[src/rtl/sprite_pkg.sv]
// sprite_pkg: shared state encoding, pixel field widths and index sizing for the sprite scheduler
package sprite_pkg;
  typedef enum logic [2:0] {
    IDLE   = 3'd0,
    SELECT = 3'd1,
    LAUNCH = 3'd2,
    SERVE  = 3'd3,
    DONE   = 3'd4
  } state_e;
  localparam int X_W = 8;
  localparam int Y_W = 7;
  localparam int C_W = 3;
  // One spare code so a scan pointer can sit one past the last engine.
  function automatic int idx_w(input int n);
    return $clog2(n + 1);
  endfunction
endpackage

[src/rtl/sprite_scheduler_if.sv]
// sprite_scheduler_if: engine-side streams and VGA write port
//   master (scheduler): takes engine masks/strobes/pixels, drives spr_en and vga_*
//   slave  (engines/adapter side): the mirror image
interface sprite_scheduler_if #(
  parameter int N_SPR = 6
);
  import sprite_pkg::*;
  logic [N_SPR-1:0]     spr_active;
  logic [N_SPR-1:0]     spr_plot;
  logic [N_SPR-1:0]     spr_finish;
  logic [N_SPR-1:0]     spr_en;
  logic [X_W*N_SPR-1:0] spr_x;
  logic [Y_W*N_SPR-1:0] spr_y;
  logic [C_W*N_SPR-1:0] spr_colour;
  logic [X_W-1:0]       vga_x;
  logic [Y_W-1:0]       vga_y;
  logic [C_W-1:0]       vga_colour;
  logic                 vga_plot;
  modport master (
    input  spr_active, spr_plot, spr_finish, spr_x, spr_y, spr_colour,
    output spr_en, vga_x, vga_y, vga_colour, vga_plot
  );
  modport slave (
    output spr_active, spr_plot, spr_finish, spr_x, spr_y, spr_colour,
    input  spr_en, vga_x, vga_y, vga_colour, vga_plot
  );
endinterface

[src/rtl/frame_tick_gen.sv]
// frame_tick_gen: free-running 0..FRAME_DIV-1 counter with a one-cycle tick on the last count
//   clk, resetn (sync, active-low) in; tick_o out
module frame_tick_gen #(
  parameter int FRAME_DIV = 833333
) (
  input  logic clk,
  input  logic resetn,
  output logic tick_o
);
  localparam int CW = $clog2(FRAME_DIV);
  logic [CW-1:0] count_q;
  assign tick_o = count_q == CW'(FRAME_DIV - 1);
  always_ff @(posedge clk)
    count_q <= (!resetn || tick_o) ? '0 : count_q + 1'b1;
endmodule

[src/rtl/sprite_scheduler.sv]
// sprite_scheduler: per-frame round of sprite engines sharing one VGA write port
//   clk, resetn (sync, active-low); bus: engine streams in, spr_en + muxed vga_* out
//   busy / frame_done / overrun (sticky) / timeout_err (sticky) status out
module sprite_scheduler
  import sprite_pkg::*;
#(
  parameter int N_SPR     = 6,
  parameter int FRAME_DIV = 833333,
  parameter int TIMEOUT   = 4096
) (
  input  logic               clk,
  input  logic               resetn,
  sprite_scheduler_if.master bus,
  output logic               busy,
  output logic               frame_done,
  output logic               overrun,
  output logic               timeout_err
);
  localparam int IDX_W = idx_w(N_SPR);
  localparam int WD_W  = $clog2(TIMEOUT + 1);
  state_e           state_q, state_d;
  logic [IDX_W-1:0] ptr_q, ptr_d, grant_q, grant_d, sel;
  logic [WD_W-1:0]  wd_q, wd_d;
  logic             overrun_q, timeout_q, tick, found, fin, expired;
  logic [N_SPR-1:0] en;
  logic [X_W-1:0]   vx;
  logic [Y_W-1:0]   vy;
  logic [C_W-1:0]   vc;
  logic             vp;
  frame_tick_gen #(.FRAME_DIV(FRAME_DIV)) u_tick (
    .clk    (clk),
    .resetn (resetn),
    .tick_o (tick)
  );
  // Descending scan so the lowest qualifying index is the one left standing.
  always_comb begin
    found = 1'b0;
    sel   = '0;
    for (int i = N_SPR - 1; i >= 0; i--)
      if (bus.spr_active[i] && IDX_W'(i) >= ptr_q) begin
        found = 1'b1;
        sel   = IDX_W'(i);
      end
  end
  // Everything routed by grant: launch pulse, finish sense and the pixel mux.
  always_comb begin
    fin = 1'b0;
    en  = '0;
    vx  = '0;
    vy  = '0;
    vc  = '0;
    vp  = 1'b0;
    for (int i = 0; i < N_SPR; i++)
      if (grant_q == IDX_W'(i)) begin
        fin   = bus.spr_finish[i];
        en[i] = state_q == LAUNCH;
        if (state_q == SERVE) begin
          vx = bus.spr_x[i*X_W +: X_W];
          vy = bus.spr_y[i*Y_W +: Y_W];
          vc = bus.spr_colour[i*C_W +: C_W];
          vp = bus.spr_plot[i];
        end
      end
  end
  assign expired = wd_q == WD_W'(TIMEOUT - 1);
  always_comb begin
    state_d = state_q;
    ptr_d   = ptr_q;
    grant_d = grant_q;
    wd_d    = wd_q;
    case (state_q)
      IDLE: if (tick) begin
        state_d = SELECT;
        ptr_d   = '0;
      end
      SELECT: begin
        grant_d = found ? sel : grant_q;
        state_d = found ? LAUNCH : DONE;
      end
      LAUNCH: begin
        wd_d    = '0;
        state_d = SERVE;
      end
      SERVE: if (fin || expired) begin
        ptr_d   = grant_q + 1'b1;
        state_d = SELECT;
      end else
        wd_d = wd_q + 1'b1;
      default: state_d = IDLE;
    endcase
  end
  always_ff @(posedge clk)
    if (!resetn) begin
      state_q   <= IDLE;
      ptr_q     <= '0;
      grant_q   <= '0;
      wd_q      <= '0;
      overrun_q <= 1'b0;
      timeout_q <= 1'b0;
    end else begin
      state_q   <= state_d;
      ptr_q     <= ptr_d;
      grant_q   <= grant_d;
      wd_q      <= wd_d;
      overrun_q <= overrun_q | (tick && state_q != IDLE);
      // A finish on the expiry cycle wins, so no error is flagged then.
      timeout_q <= timeout_q | (state_q == SERVE && !fin && expired);
    end
  assign bus.spr_en     = en;
  assign bus.vga_x      = vx;
  assign bus.vga_y      = vy;
  assign bus.vga_colour = vc;
  assign bus.vga_plot   = vp;
  assign busy           = state_q != IDLE;
  assign frame_done     = state_q == DONE;
  assign overrun        = overrun_q;
  assign timeout_err    = timeout_q;
endmodule

[src/flat_wrapper.sv]
// flat-port wrapper written by rule: the top's interface ports become plain ports
module sprite_scheduler_flat import sprite_pkg::*;
#(
  parameter int N_SPR     = 6,
  parameter int FRAME_DIV = 833333,
  parameter int TIMEOUT   = 4096
)
  (clk, resetn, busy, frame_done, overrun, timeout_err, bus_spr_active, bus_spr_plot, bus_spr_finish, bus_spr_x, bus_spr_y, bus_spr_colour, bus_spr_en, bus_vga_x, bus_vga_y, bus_vga_colour, bus_vga_plot);
  sprite_scheduler_if #(.N_SPR(N_SPR)) bus_i ();
  input  logic clk;
  input  logic resetn;
  output logic busy;
  output logic frame_done;
  output logic overrun;
  output logic timeout_err;
  input wire logic [$bits(bus_i.spr_active)-1:0] bus_spr_active;
  input wire logic [$bits(bus_i.spr_plot)-1:0] bus_spr_plot;
  input wire logic [$bits(bus_i.spr_finish)-1:0] bus_spr_finish;
  input wire logic [$bits(bus_i.spr_x)-1:0] bus_spr_x;
  input wire logic [$bits(bus_i.spr_y)-1:0] bus_spr_y;
  input wire logic [$bits(bus_i.spr_colour)-1:0] bus_spr_colour;
  output wire logic [$bits(bus_i.spr_en)-1:0] bus_spr_en;
  output wire logic [$bits(bus_i.vga_x)-1:0] bus_vga_x;
  output wire logic [$bits(bus_i.vga_y)-1:0] bus_vga_y;
  output wire logic [$bits(bus_i.vga_colour)-1:0] bus_vga_colour;
  output wire logic [$bits(bus_i.vga_plot)-1:0] bus_vga_plot;
  assign bus_i.spr_active = bus_spr_active;
  assign bus_i.spr_plot = bus_spr_plot;
  assign bus_i.spr_finish = bus_spr_finish;
  assign bus_i.spr_x = bus_spr_x;
  assign bus_i.spr_y = bus_spr_y;
  assign bus_i.spr_colour = bus_spr_colour;
  assign bus_spr_en = bus_i.spr_en;
  assign bus_vga_x = bus_i.vga_x;
  assign bus_vga_y = bus_i.vga_y;
  assign bus_vga_colour = bus_i.vga_colour;
  assign bus_vga_plot = bus_i.vga_plot;
  sprite_scheduler #(.N_SPR(N_SPR), .FRAME_DIV(FRAME_DIV), .TIMEOUT(TIMEOUT)) u_core (.clk(clk), .resetn(resetn), .bus(bus_i), .busy(busy), .frame_done(frame_done), .overrun(overrun), .timeout_err(timeout_err));
endmodule
[config.mk]
export PLATFORM = ihp-sg13g2
export DESIGN_NAME = sprite_scheduler_flat
export DESIGN_NICKNAME = d
export VERILOG_FILES = /design/src/rtl/sprite_pkg.sv /design/src/rtl/sprite_scheduler_if.sv /design/src/rtl/frame_tick_gen.sv /design/src/rtl/sprite_scheduler.sv /design/src/flat_wrapper.sv
export SDC_FILE = /design/constraint.sdc
export NUM_CORES = 1
export LEC_CHECK = 0
export ABC_CLOCK_PERIOD_IN_PS = 1500
export BUFFER_PORTS_ARGS = -buffer_cell sg13g2_buf_2
export CELL_PAD_IN_SITES_DETAIL_PLACEMENT = 0
export CELL_PAD_IN_SITES_GLOBAL_PLACEMENT = 1
export CORE_MARGIN = 35
export CORE_UTILIZATION = 38
export DETAILED_ROUTE_END_ITERATION = 6
export PLACE_DENSITY_LB_ADDON = 0.1
export REMOVE_ABC_BUFFERS = 1
export SLEW_MARGIN = 40
export SYNTH_ARGS = -nofsm -noshare
export SYNTH_HDL_FRONTEND = slang
export SYNTH_SLANG_ARGS = --single-unit
[constraint.sdc]
create_clock -name clk -period 1.5 [get_ports clk]
set_input_delay 0.3 -clock clk [delete_from_list [all_inputs] [get_ports clk]]
set_output_delay 0.3 -clock clk [all_outputs]
set_load 0.05 [all_outputs]
=== Word level (Yosys, flattened, before mapping) ===
Index checks and enable logic that the tools add are counted.

* Bits in latches: 0
* Logic and storage cells: 135
* Bits in registers: 44
* Bits in read-only memories: 0
* Memories: 0
* Input port bits: 128
* RAM bits: 0

* Add/subtract/negate cells: 3
* Divide/modulo/power cells: 0
* Bitwise operators: 2
* Muxes and demuxes: 81
* Shifts and indexed selects: 0
* Magnitude comparators: 6
* Equality and inequality tests: 14
* Reduce and logical (&&, ||, !) cells: 22
* Multiply operators: 0

{| class="wikitable"
|+ Operators by type and width
! kind !! number
|-
| two-way mux 8 bit || 12
|-
| two-way mux 7 bit || 12
|-
| two-way mux 3 bit || 23
|-
| two-way mux 1 bit || 30
|-
| case mux 13 bit (2 select lines) || 1
|-
| adder 20 x 1 -> 20 bit, second input constant || 1
|-
| == test 20 bit, second input constant || 1
|-
| adder 13 x 1 -> 13 bit, second input constant || 1
|-
| == test 13 x 12 -> 1 bit, second input constant || 1
|-
| two-way mux 13 bit || 1
|-
| == test 3 x 2 -> 1 bit, second input constant || 4
|-
| case mux 3 bit (4 select lines) || 1
|-
| == test 3 bit, second input constant || 3
|-
| logical AND 1 bit || 9
|-
| == test 3 x 1 -> 1 bit, second input constant || 2
|-
| >= comparator 1 x 3 -> 1 bit, first input constant || 2
|-
| >= comparator 2 x 3 -> 1 bit, first input constant || 2
|-
| >= comparator 3 bit, first input constant || 2
|-
| zero test 3 bit || 2
|-
| case mux 3 bit (2 select lines) || 1
|-
| AND reduction 2 bit || 3
|-
| inequality test 2 x 1 -> 1 bit, second input constant || 2
|-
| nonzero test 2 bit || 2
|-
| adder 3 x 1 -> 3 bit, second input constant || 1
|-
| 6 further kinds || 9
|}

=== Longest topological paths before layout ===
Gate-level depths: netlist (run 1).

* Depth after elaboration: 13
* Gate-level depth with buffers: 9

=== Modules after synthesis ===
A second synthesis (run 1) with hierarchy kept.

* Cells, all modules: 416
* Area, all modules: 5825.6 µm²

{| class="wikitable"
|+ Modules (own cells, without submodules)
! module !! times used !! area each (µm²) !! cells each !! seq. area each (µm²)
|-
| sprite_scheduler || 1 || 3913.2 || 303 || 1175.7
|-
| frame_tick_gen || 1 || 1912.4 || 113 || 979.8
|}

=== Least setup slack after synthesis (run 1) ===
No wires, ideal clock.

* Kind: flip-flop to output port
* Start point: register u_core.state_q[0]
* End point: output port bus_spr_en[0]
* Buffers on the path: 1
* Setup slack: 0.046 ns
* Required time: 1.200 ns
* Stages on the path, launching flop included: 5
* Arrival time: 1.154 ns
* Cells stage by stage: dfrbpq_1 -> buf_4 -> nor2_2 -> nand2_2 -> nor4_1

* Longest elaborated chain between the ends: 2

{| class="wikitable"
|+ RTL lines
! what !! line !! text
|-
| start, declared || sprite_scheduler.sv:21 || <nowiki>state_e state_q, state_d;</nowiki>
|-
| start signal, assigned || sprite_scheduler.sv:101 || <nowiki>state_q <= state_d;</nowiki>
|-
| == test 3 x 2 -> 1 bit || sprite_scheduler.sv:56 || <nowiki>en[i] = state_q == LAUNCH;</nowiki>
|-
| two-way mux 1 bit || sprite_scheduler.sv:54 || <nowiki>if (grant_q == IDX_W'(i)) begin</nowiki>
|-
| end, declared || flat_wrapper.sv:22 || <nowiki>output wire logic [$bits(bus_i.spr_en)-1:0] bus_spr_en;</nowiki>
|}

Every way passes these cells.

=== Final worst setup path (run 1) ===
* Start point: register u_core.grant_q[0]
* End point: output port bus_vga_x[0]

* Longest elaborated chain between the ends: 12
* Elaborated cells between the ends (all ways): 17
* Those cells by class: 5 x eq/ne; 11 x mux; 1 x reduce/logical

{| class="wikitable"
|+ RTL lines
! what !! line !! text
|-
| start, declared || sprite_scheduler.sv:22 || <nowiki>logic [IDX_W-1:0] ptr_q, ptr_d, grant_q, grant_d, sel;</nowiki>
|-
| start signal, assigned || sprite_scheduler.sv:103 || <nowiki>grant_q <= grant_d;</nowiki>
|-
| zero test 3 bit || sprite_scheduler.sv:54 ||
|-
| two-way mux 8 bit || sprite_scheduler.sv:54 ||
|-
| two-way mux 8 bit || sprite_scheduler.sv:57 || <nowiki>if (state_q == SERVE) begin</nowiki>
|-
| two-way mux 8 bit || sprite_scheduler.sv:54 ||
|-
| two-way mux 8 bit || sprite_scheduler.sv:57 ||
|-
| two-way mux 8 bit || sprite_scheduler.sv:54 ||
|-
| two-way mux 8 bit || sprite_scheduler.sv:57 ||
|-
| two-way mux 8 bit || sprite_scheduler.sv:54 ||
|-
| two-way mux 8 bit || sprite_scheduler.sv:57 ||
|-
| two-way mux 8 bit || sprite_scheduler.sv:54 ||
|-
| two-way mux 8 bit || sprite_scheduler.sv:57 ||
|-
| two-way mux 8 bit (*) || sprite_scheduler.sv:54 ||
|-
| end, declared || flat_wrapper.sv:23 || <nowiki>output wire logic [$bits(bus_i.vga_x)-1:0] bus_vga_x;</nowiki>
|}

Mark *: on every way between the ends. The rest lies on a longest branch, timed or not.

==> reports/results.ini, run 1 <==
[grt]
grt_pass1_wl_um = 30500
grt_max_degree = 9
grtUsageTotal = 0.0700
grt_pass1_vias = 4058
grt_overflow = 0
antenna_found_initial = 0

[worst_setup_path]
timing.critical_path.arrival_ps = 1220
cp.required_ps = 1200
cp_max_fo = 7
start_kind = flop
crit_path_end_kind = output port
path_class = reg -> out

[power_and_ir_drop]
pwr_density_cell_nw_per_um2 = 260
finalPower_w = 0.00230
vdd_ir_drop_max_uv = 4270
power.leakage_nw = 502

[logic_synthesis]
synth_compound_area_frac = 0.189
synth_comb_area_leader = simple AND/OR/NAND/NOR gates
synthSimpleGateAreaFrac = 0.305
ys_ff_latch = 44
synth_seq_area_share = 0.341
syn_area_per_cell_sq_um = 14.0
synth.area.mux_share = 0.0115
syn-cell-area_sq_um = 6330
synth.distinct_cells = 34
yosysWarningCount = 1
synthXorXnorAreaFrac = 0.0482
synth_cells = 451

[flow_run]
drv_cap = 0

[clocking]
cts_num_sinks = 44
insertion_delay_ps = 230
clockBufferDepth = 2
cts_made_buffers = 9
hold_buffers = 0
htreeDepth = 3
cts_tree = built
clockRootBuffer = buf_4
clk_pin_slew_ps = 50

[drt]
wl_metal4_um = 1130
post-route-drc-count = 0
drtIter0Drc = 355
wl_um = 22200
vias_per_cell = 6.14
post_drt_wl_per_cell_um = 31.7
wl_metal2_um = 12200
wl_metal3_um = 8890
vias = 4301
firstDrtPassIters = 4
postRouteAntennaNets = 0

[cells_and_area]
final_util = 0.552
final_common_cell = buf_2
drive_gt1_frac = 0.305
layout.nets = 827
n_fill_cell = 949
layoutNonFillerInstCount = 701
antenna_cells = 0
layout_common_cells = buf_2 (143), a22oi_1 (62), buf_1 (57)
synthToLayoutAreaGrowth_pct = 40.1

[timing]
drv_fanout = 0
fmax_ghz = 0.658
finalCriticalPeriod_ps = 1520
setup_slack_ps = -20.3
hold_viol = 0
grt_setup_unrepaired = yes
tightest_slew_ps = 243
slew_violations = 0
finalSetupViolCount = 7
finalCritPeriodShare = 1.01
slew_headroom = 0.903
clock_skew_ps = 8.05

[floorplan]
coreArea_sq_um = 16000
io_pins = 157
tapCellCount = 0
dieArea_sq_um = 39600
start_util = 0.394
row_count = 33
die_h_um = 199
die_w_um = 199

[outcome]
violations = negative setup slack
outcome = complete, but fails checks

[place]
dp_cells = 667
port_buffers = 156
gp_congestion = 0.640
dp_hpwl_um = 18700

[worst_hold_path]
hold_class = in -> reg

-- synth_stat cells --
cell type	number	area (sq um)
buf_2	9	81.6
nand2_1	22	160
and2_1	29	263
nor3_2	3	49.0
a21oi_1	22	200
or2_1	7	63.5
a22oi_1	62	673
inv_1	17	92.5
or3_1	4	50.8
nor3_1	12	109
nand2_2	2	21.8
tiehi	1	7.26
nand3b_1	6	76.2
o21ai_1	18	163
and4_1	2	29.0
dfrbpq_1	44	2160
nand2b_1	8	72.6
buf_1	18	131
nor2_2	2	21.8
mux2_1	4	72.6
nor2b_1	6	54.4
nor4_1	5	54.4
and3_1	8	102
xor2_1	11	160
nor4_2	1	21.8
xnor2_1	10	145
nor2_1	34	247
nand3_1	31	281
or4_1	1	14.5
buf_8	9	212
a221oi_1	10	145
a21o_1	1	12.7
buf_4	10	145
nand4_1	22	240
-- what timing repair did --
action                     4_1_cts  5_1_grt
gates resized for setup         64       17
pin swaps                       17       21
setup endpoints to repair       26       32
setup buffers                   10       11
-- worst max-delay path: stages, from the launching register on --
cell      delay (ps)
dfrbpq_2         230
buf_1             90
nor3_2           120
buf_8            110
buf_2            110
a22oi_1           70
nand3_1           50
and2_1           110
buf_8            100
-- cells by family (layout without fill, tap and decap cells) --
group                  count (synthesis)  count (layout)
AO/OA/AOI/OAI                        113             113
XOR/XNOR                              21              21
buffers and inverters                 63             270
flip-flops                            44              44
multiplexers                           4               4
other                                  1              44
AND/OR/NAND/NOR                      205             205
-- metrics by stage --
stage | worst slack, ps | cell area, sq um | setup TNS [ps] | hold WS, ps
floorplan | -357 | 6070 | -9060 | 249
global placement | -32.1 | 8030 | -194 | 267
detailed placement | -47.9 | 8030 | -591 | 269
CTS | -16.3 | 8650 | -58.5 | 262
global route | -116 | 8870 | -1880 | 259
finish | -20.3 | 8870 | -109 | 270
-- sequential cells by signal, summed over array words and instances, names as in the netlist --
register               count
u_core.wd_q               13
u_core.overrun             1
u_core.state_q             3
u_core.timeout_err         1
u_core.ptr_q               3
u_core.u_tick.count_q     20
u_core.grant_q             3
-- area by class of cell --
type | count | area (sq um) | area share
clock buffers | 9 | 131 | 0.0147
inverters | 17 | 96.2 | 0.0108
flip-flops and latches | 44 | 2160 | 0.244
tie cells | 44 | 319 | 0.0360
repair buffers | 240 | 2590 | 0.292
multi-input cells | 343 | 3550 | 0.400
clock inverters | 4 | 21.8 | 0.00246
-- final timing paths --
path | startpoint | end | slack, ps | depth (start not counted)
worst max register to register | u_core.grant_q[0] | u_core.ptr_q[0] | 80 | 8
worst max-delay path | u_core.grant_q[0] | bus_vga_x[0] | -20 | 8
worst min-delay path | resetn | u_core.wd_q[12] | 270 | 3
worst min register to register | u_core.wd_q[12] | u_core.wd_q[12] | 280 | 2
-- per-layer routing --
| metal | GRT usage | vias to the layer above | share of wire |
|---|---|---|---|
| Metal5 | 0 | - | 0.0020 |
| Metal4 | 0.00288 | 6 | 0.051 |
| Metal3 | 0.103 | 154 | 0.40 |
| Metal2 | 0.183 | 2017 | 0.55 |
| Metal1 | - | 2124 | - |
-- report_power, final --
group	total [W]	internal (W)	switching [W]
logic	0.000189	0.000111	0.0000783
clock network	0.000518	0.000229	0.000289
registers	0.00159	0.00159	0.00000642
No activity file was read; power rests on OpenSTA's default activity.
==> run 2: changes to the inputs <==
--- a/config.mk
+++ b/config.mk
@@ -13,6 +13,7 @@
 export CORE_UTILIZATION = 38
 export DETAILED_ROUTE_END_ITERATION = 6
 export PLACE_DENSITY_LB_ADDON = 0.1
+export RECOVER_POWER = 50
 export REMOVE_ABC_BUFFERS = 1
 export SLEW_MARGIN = 40
 export SYNTH_ARGS = -nofsm -noshare
==> reports/results.ini, run 2 (same netlist as run 1, synthesis figures left out) <==
[cells_and_area]
largest_reg_flops = 20
layout.nets = 827
layout_common_cells = buf_2 (139), buf_1 (63), a22oi_1 (62)
regMostFlops = u_core.u_tick.count_q
layoutNonFillerInstCount = 701
final_common_cell = buf_2
multi_input_area_sq_um = 3550
reg.largest.list = u_core.u_tick.count_q x20, u_core.wd_q x13
n_fill_cell = 953
antenna_cells = 0
drive_gt1_frac = 0.297
synthToLayoutAreaGrowth_pct = 39.4
seq_area_sq_um = 2160

[worst_setup_path]
cp_max_fo = 7
r2r_slack_ps = 80
cp.required_ps = 1200
crit_path_top_delay_cell = dfrbpq_2
crit_path_end_kind = output port
crit_top_cell = buf_8
worstReg2RegStart = u_core.grant_q[0]
crit_chain = buf_1 > nor3_2 > buf_8 > buf_2 > a22oi_1 > nand3_1 > and2_1 > buf_8
cp-startpoint = u_core.grant_q[0]
max_stage_delay_ps = 230
start_kind = flop
timing.critical_path.arrival_ps = 1220
path_class = reg -> out

[drt]
wl_metal3_um = 8890
vias_per_cell = 6.08
vias = 4264
postRouteAntennaNets = 0
post-route-drc-count = 0
wl_metal4_um = 921
wl_metal2_um = 12400
wl_um = 22200
drtIter0Drc = 360
firstDrtPassIters = 5
post_drt_wl_per_cell_um = 31.7

[timing]
setup_slack_ps = -20.1
finalSetupViolCount = 8
finalCritPeriodShare = 1.01
slew_violations = 0
clock_skew_ps = 7.09
grt_setup_unrepaired = yes
hold_viol = 0
fmax_ghz = 0.658
slew_headroom = 0.903
finalCriticalPeriod_ps = 1520
tightest_slew_ps = 244
drv_fanout = 0

[grt]
grt_busiest_layer = Metal2
grtUsageTotal = 0.0700
grt_max_degree = 9
use_metal2 = 0.183
metal3_usage = 0.103
grt_pass1_wl_um = 30500
grt_use_metal4 = 0.00288
grt_pass1_vias = 4058
antenna_found_initial = 0
grt_overflow = 0

[power_and_ir_drop]
internal_power_w = 0.00192
power.leakage_nw = 503
pwr_density_cell_nw_per_um2 = 260
p_seq_frac = 0.694
p_comb_frac = 0.080
power.switching_w = 0.000374
finalPower_w = 0.00230
clkPwrFrac = 0.226
vdd_ir_drop_max_uv = 4270
switching_share = 0.163

[place]
port_buffers = 156
dp_cells = 667
dp_hpwl_um = 18700
gp_congestion = 0.640

[floorplan]
coreArea_sq_um = 16000
die_h_um = 199
io_pins = 157
row_count = 33
tapCellCount = 0
start_util = 0.394
dieArea_sq_um = 39600
die_w_um = 199

[clocking]
cts_made_buffers = 9
hold_buffers = 0
cts_tree = built
insertion_delay_ps = 230
clockRootBuffer = buf_4
htreeDepth = 3
clk_pin_slew_ps = 50
clockBufferDepth = 2
cts_num_sinks = 44

[outcome]
outcome = complete, but fails checks
violations = negative setup slack

[worst_hold_path]
hold_class = in -> reg
min-delay-start = resetn

[flow_run]
drv_cap = 0

run 2: cell count changes in the layout (fill, tap and decap cells not counted):
cell	previous run	this run
buf_2	143	139
buf_8	33	31
buf_1	57	63
run 2: worst max-delay path: cells and delay by family (launching register included):
family | cells | cell delay [ps]
AO/OA/AOI/OAI | 1 | 70
flip-flops | 1 | 230
buffers and inverters | 4 | 410
AND/OR/NAND/NOR | 3 | 280
run 2: area by class of cell:
cell class / instances / share of cell area
Multi-Input combinational cell: 343 / 0.402
Timing Repair Buffer: 240 / 0.289
Sequential cell: 44 / 0.245
Tie cell: 44 / 0.0362
Clock buffer: 9 / 0.0148
Inverter: 17 / 0.0109
Clock inverter: 4 / 0.00247
run 2: stage by stage:
| stage | cell area [sq um] | worst slack (ps) | hold slack [ps] | setup TNS, ps | util |
|---|---|---|---|---|---|
| 4_1_cts | 8650 | -16.3 | 262 | -58.5 | 0.539 |
| 6_report | 8830 | -20.1 | 270 | -105 | 0.550 |
| 3_3_place_gp | 8030 | -32.1 | 267 | -194 | 0.501 |
| 2_1_floorplan | 6070 | -357 | 249 | -9060 | - |
| 5_1_grt | 8830 | -116 | 259 | -1880 | 0.550 |
| 3_5_place_dp | 8030 | -47.9 | 269 | -591 | 0.501 |
run 2: worst paths after layout:
| kind | end | cells after the start |
|---|---|---|
| worst max-delay path | bus_vga_x[0] | 8 |
| worst min-delay path | u_core.wd_q[12] | 3 |
| worst max register to register | u_core.ptr_q[0] | 8 |
| worst min register to register | u_core.wd_q[12] | 2 |
run 2: routing by layer:
layer / part of all wire / up-vias
Metal1: - / 2121
Metal2: 0.56 / 2014
Metal3: 0.40 / 123
Metal4: 0.041 / 6
Metal5: 0.0020 / -
run 2: timing repair:
item                                    4_1_cts  5_1_grt
endpoints found under the setup margin       26       32
pin swaps                                    17       21
setup buffers                                10       11
endpoints found under the hold margin         0        0
resized for setup                            64       17
run 2: power groups by stage:
stage | Clock (W) | Sequential, W | Combinational, W
floorplan | 0 | 0.00162 | 0.0000497
finish | 0.000520 | 0.00159 | 0.000184
global placement | 0 | 0.00162 | 0.000181
CTS | 0.000542 | 0.00159 | 0.000185
global route | 0.000592 | 0.00159 | 0.000201
detailed placement | 0 | 0.00162 | 0.000184
==> run 3: changes to the inputs <==
--- a/config.mk
+++ b/config.mk
@@ -5,12 +5,13 @@
 export SDC_FILE = /design/constraint.sdc
 export NUM_CORES = 1
 export LEC_CHECK = 0
+export ABC_AREA = 1
 export ABC_CLOCK_PERIOD_IN_PS = 1500
 export BUFFER_PORTS_ARGS = -buffer_cell sg13g2_buf_2
 export CELL_PAD_IN_SITES_DETAIL_PLACEMENT = 0
 export CELL_PAD_IN_SITES_GLOBAL_PLACEMENT = 1
 export CORE_MARGIN = 35
-export CORE_UTILIZATION = 38
+export CORE_UTILIZATION = 35
 export DETAILED_ROUTE_END_ITERATION = 6
 export PLACE_DENSITY_LB_ADDON = 0.1
 export RECOVER_POWER = 50
==> reports/results.ini, run 3 <==
[drt]
top_layer_used = Metal4
postRouteAntennaNets = 0
vias_per_cell = 5.54
vias = 3856
post-route-drc-count = 0
wl_metal2_um = 10800
wl_metal4_um = 451
wl_metal3_um = 9020
drtIter0Drc = 212
firstDrtPassIters = 4
wl_um = 20200
post_drt_wl_per_cell_um = 29.1

[cells_and_area]
final_util = 0.574
reg.largest.list = u_core.u_tick.count_q x20, u_core.wd_q x13
largest_reg_flops = 20
final_common_cell = buf_2
layout_common_cells = buf_2 (137), a22oi_1 (55), buf_1 (55)
regMostFlops = u_core.u_tick.count_q
layout.nets = 822
antenna_cells = 0
synthToLayoutAreaGrowth_pct = 58.3
drive_gt1_frac = 0.365

[grt]
grt_pass1_vias = 3741
antenna_found_initial = 0
grt_max_degree = 9
grt_overflow = 0
grt_pass1_wl_um = 28200
grtUsageTotal = 0.0661

[logic_synthesis]
synthTopCellsByArea = dfrbpq_1 (40%), a22oi_1 (11%), a21oi_1 (6.8%)
yosysWarningCount = 1
synth_top_area_cell = dfrbpq_1
synth_seq_area_share = 0.395
ys_ff_latch = 44
ys_top_cells_by_count = a22oi_1 (55), inv_1 (53), nor2_1 (51)
synth.distinct_cells = 30
syn-cell-area_sq_um = 5450
syn_area_per_cell_sq_um = 13.0
yosys.area.top_type_share = 0.395
synth_cells = 421
synth_ff_type = dfrbpq_1
synth.most_common_cell = a22oi_1

[timing]
fmax_ghz = 0.667
slew_violations = 0
tightest_slew_ps = 301
finalCriticalPeriod_ps = 1500
drv_fanout = 0
finalCritPeriodShare = 0.999
grt_setup_unrepaired = yes
hold_viol = 0
tns_ps = 0
slew_headroom = 0.880
finalSetupViolCount = 0
clock_skew_ps = 5.97

[clocking]
cts_made_buffers = 9
htreeDepth = 3
clockRootBuffer = buf_4
clk_pin_slew_ps = 50
cts_num_sinks = 44
insertion_delay_ps = 230
hold_buffers = 0
clockBufferDepth = 2
cts_tree = built

[power_and_ir_drop]
internal_power_w = 0.00201
p_comb_frac = 0.144
vdd_ir_drop_max_uv = 7600
pwr_density_cell_nw_per_um2 = 285
switching_share = 0.184
finalPower_w = 0.00246
clkPwrFrac = 0.204
power.leakage_nw = 451
p_seq_frac = 0.652
power.switching_w = 0.000454

[floorplan]
coreArea_sq_um = 15000
start_util = 0.363
io_pins = 157
row_count = 32
tapCellCount = 0
dieArea_sq_um = 38000
die_h_um = 195
die_w_um = 195

[worst_setup_path]
cp_max_fo = 3
timing.critical_path.arrival_ps = 1610
start_kind = flop
crit_path_end_kind = flop
path_class = reg -> reg
cp.required_ps = 1610

[flow_run]
drv_cap = 0

[place]
port_buffers = 156
gp_congestion = 0.647
dp_hpwl_um = 16800

[worst_hold_path]
hold_class = in -> reg

[outcome]
outcome = complete, no violations

## run 3: cell count changes after synthesis, sizes merged, moves of 9 or more
cell,delta
nand2,+22
nor3,+11
and2,-13
a21oi,+23
nor2,+15
inv,+37
buf,-30
nand4,-12
xor2,-9
xnor2,-9
nand3,-16
## run 3: kinds of logic after synthesis
logic type	synth area share
AO/OA/AOI/OAI	0.220
XOR/XNOR	0.00799
buffers and inverters	0.0769
flip-flops	0.395
other	0.00133
AND/OR/NAND/NOR	0.299
## run 3: repair_timing
action | in CTS | in global routing
gates resized for setup | 84 | 53
pin swaps | 3 | 29
endpoints found under the setup margin | 19 | 47
setup buffers | 14 | 14
## run 3: path summary, 6_finish.rpt
check | startpoint | end | slack, ps | cells after the start
hold / removal | resetn | u_core.wd_q[9] | 280 | 3
setup reg to reg | u_core.u_tick.count_q[0] | u_core.u_tick.count_q[18] | 2 | 12
hold reg to reg | u_core.wd_q[12] | u_core.wd_q[12] | 290 | 2
setup / recovery | u_core.u_tick.count_q[0] | u_core.u_tick.count_q[18] | 2 | 12
## run 3: layer usage
metal,vias up,track usage
Metal5,-,0
Metal4,0,0
Metal3,75,0.111
Metal2,1780,0.159
Metal1,2001,-
## run 3: cell type report
type                       instances  area [sq um]
inverter                          54           336
multi-input combinational        306          3050
tie                               44           319
timing repair buffer             235          2610
clock inverter                     4          21.8
clock buffer                       9           131
fill                             894          6400
sequential                        44          2160
## run 3: stage by stage
stage	instance area, sq um	std cells	hold slack [ps]	worst slack [ps]
detailed placement	7550	659	265	25.2
floorplan	5640	448	246	-156
CTS	8270	685	267	-7.20
finish	8630	696	280	1.53
global route	8630	696	266	-133
global placement	7550	659	257	36.3
## run 3: critical path, stage by stage, from the launching register on
cell	delay (ps)
dfrbpq_2	200
nand2_2	50
inv_2	40
nand2_2	60
nor3_2	110
nand3_1	190
nor4_2	190
nand2_2	110
nor3_2	130
nand3b_1	150
nand2_1	60
nand2_1	50
nor2_1	50
## run 3: power groups by stage
stage | Combinational, W | Clock, W | Sequential [W]
global placement | 0.000298 | 0 | 0.00162
detailed placement | 0.000302 | 0 | 0.00162
CTS | 0.000319 | 0.000528 | 0.00160
floorplan | 0.000131 | 0 | 0.00162
finish | 0.000354 | 0.000502 | 0.00161
global route | 0.000384 | 0.000575 | 0.00160
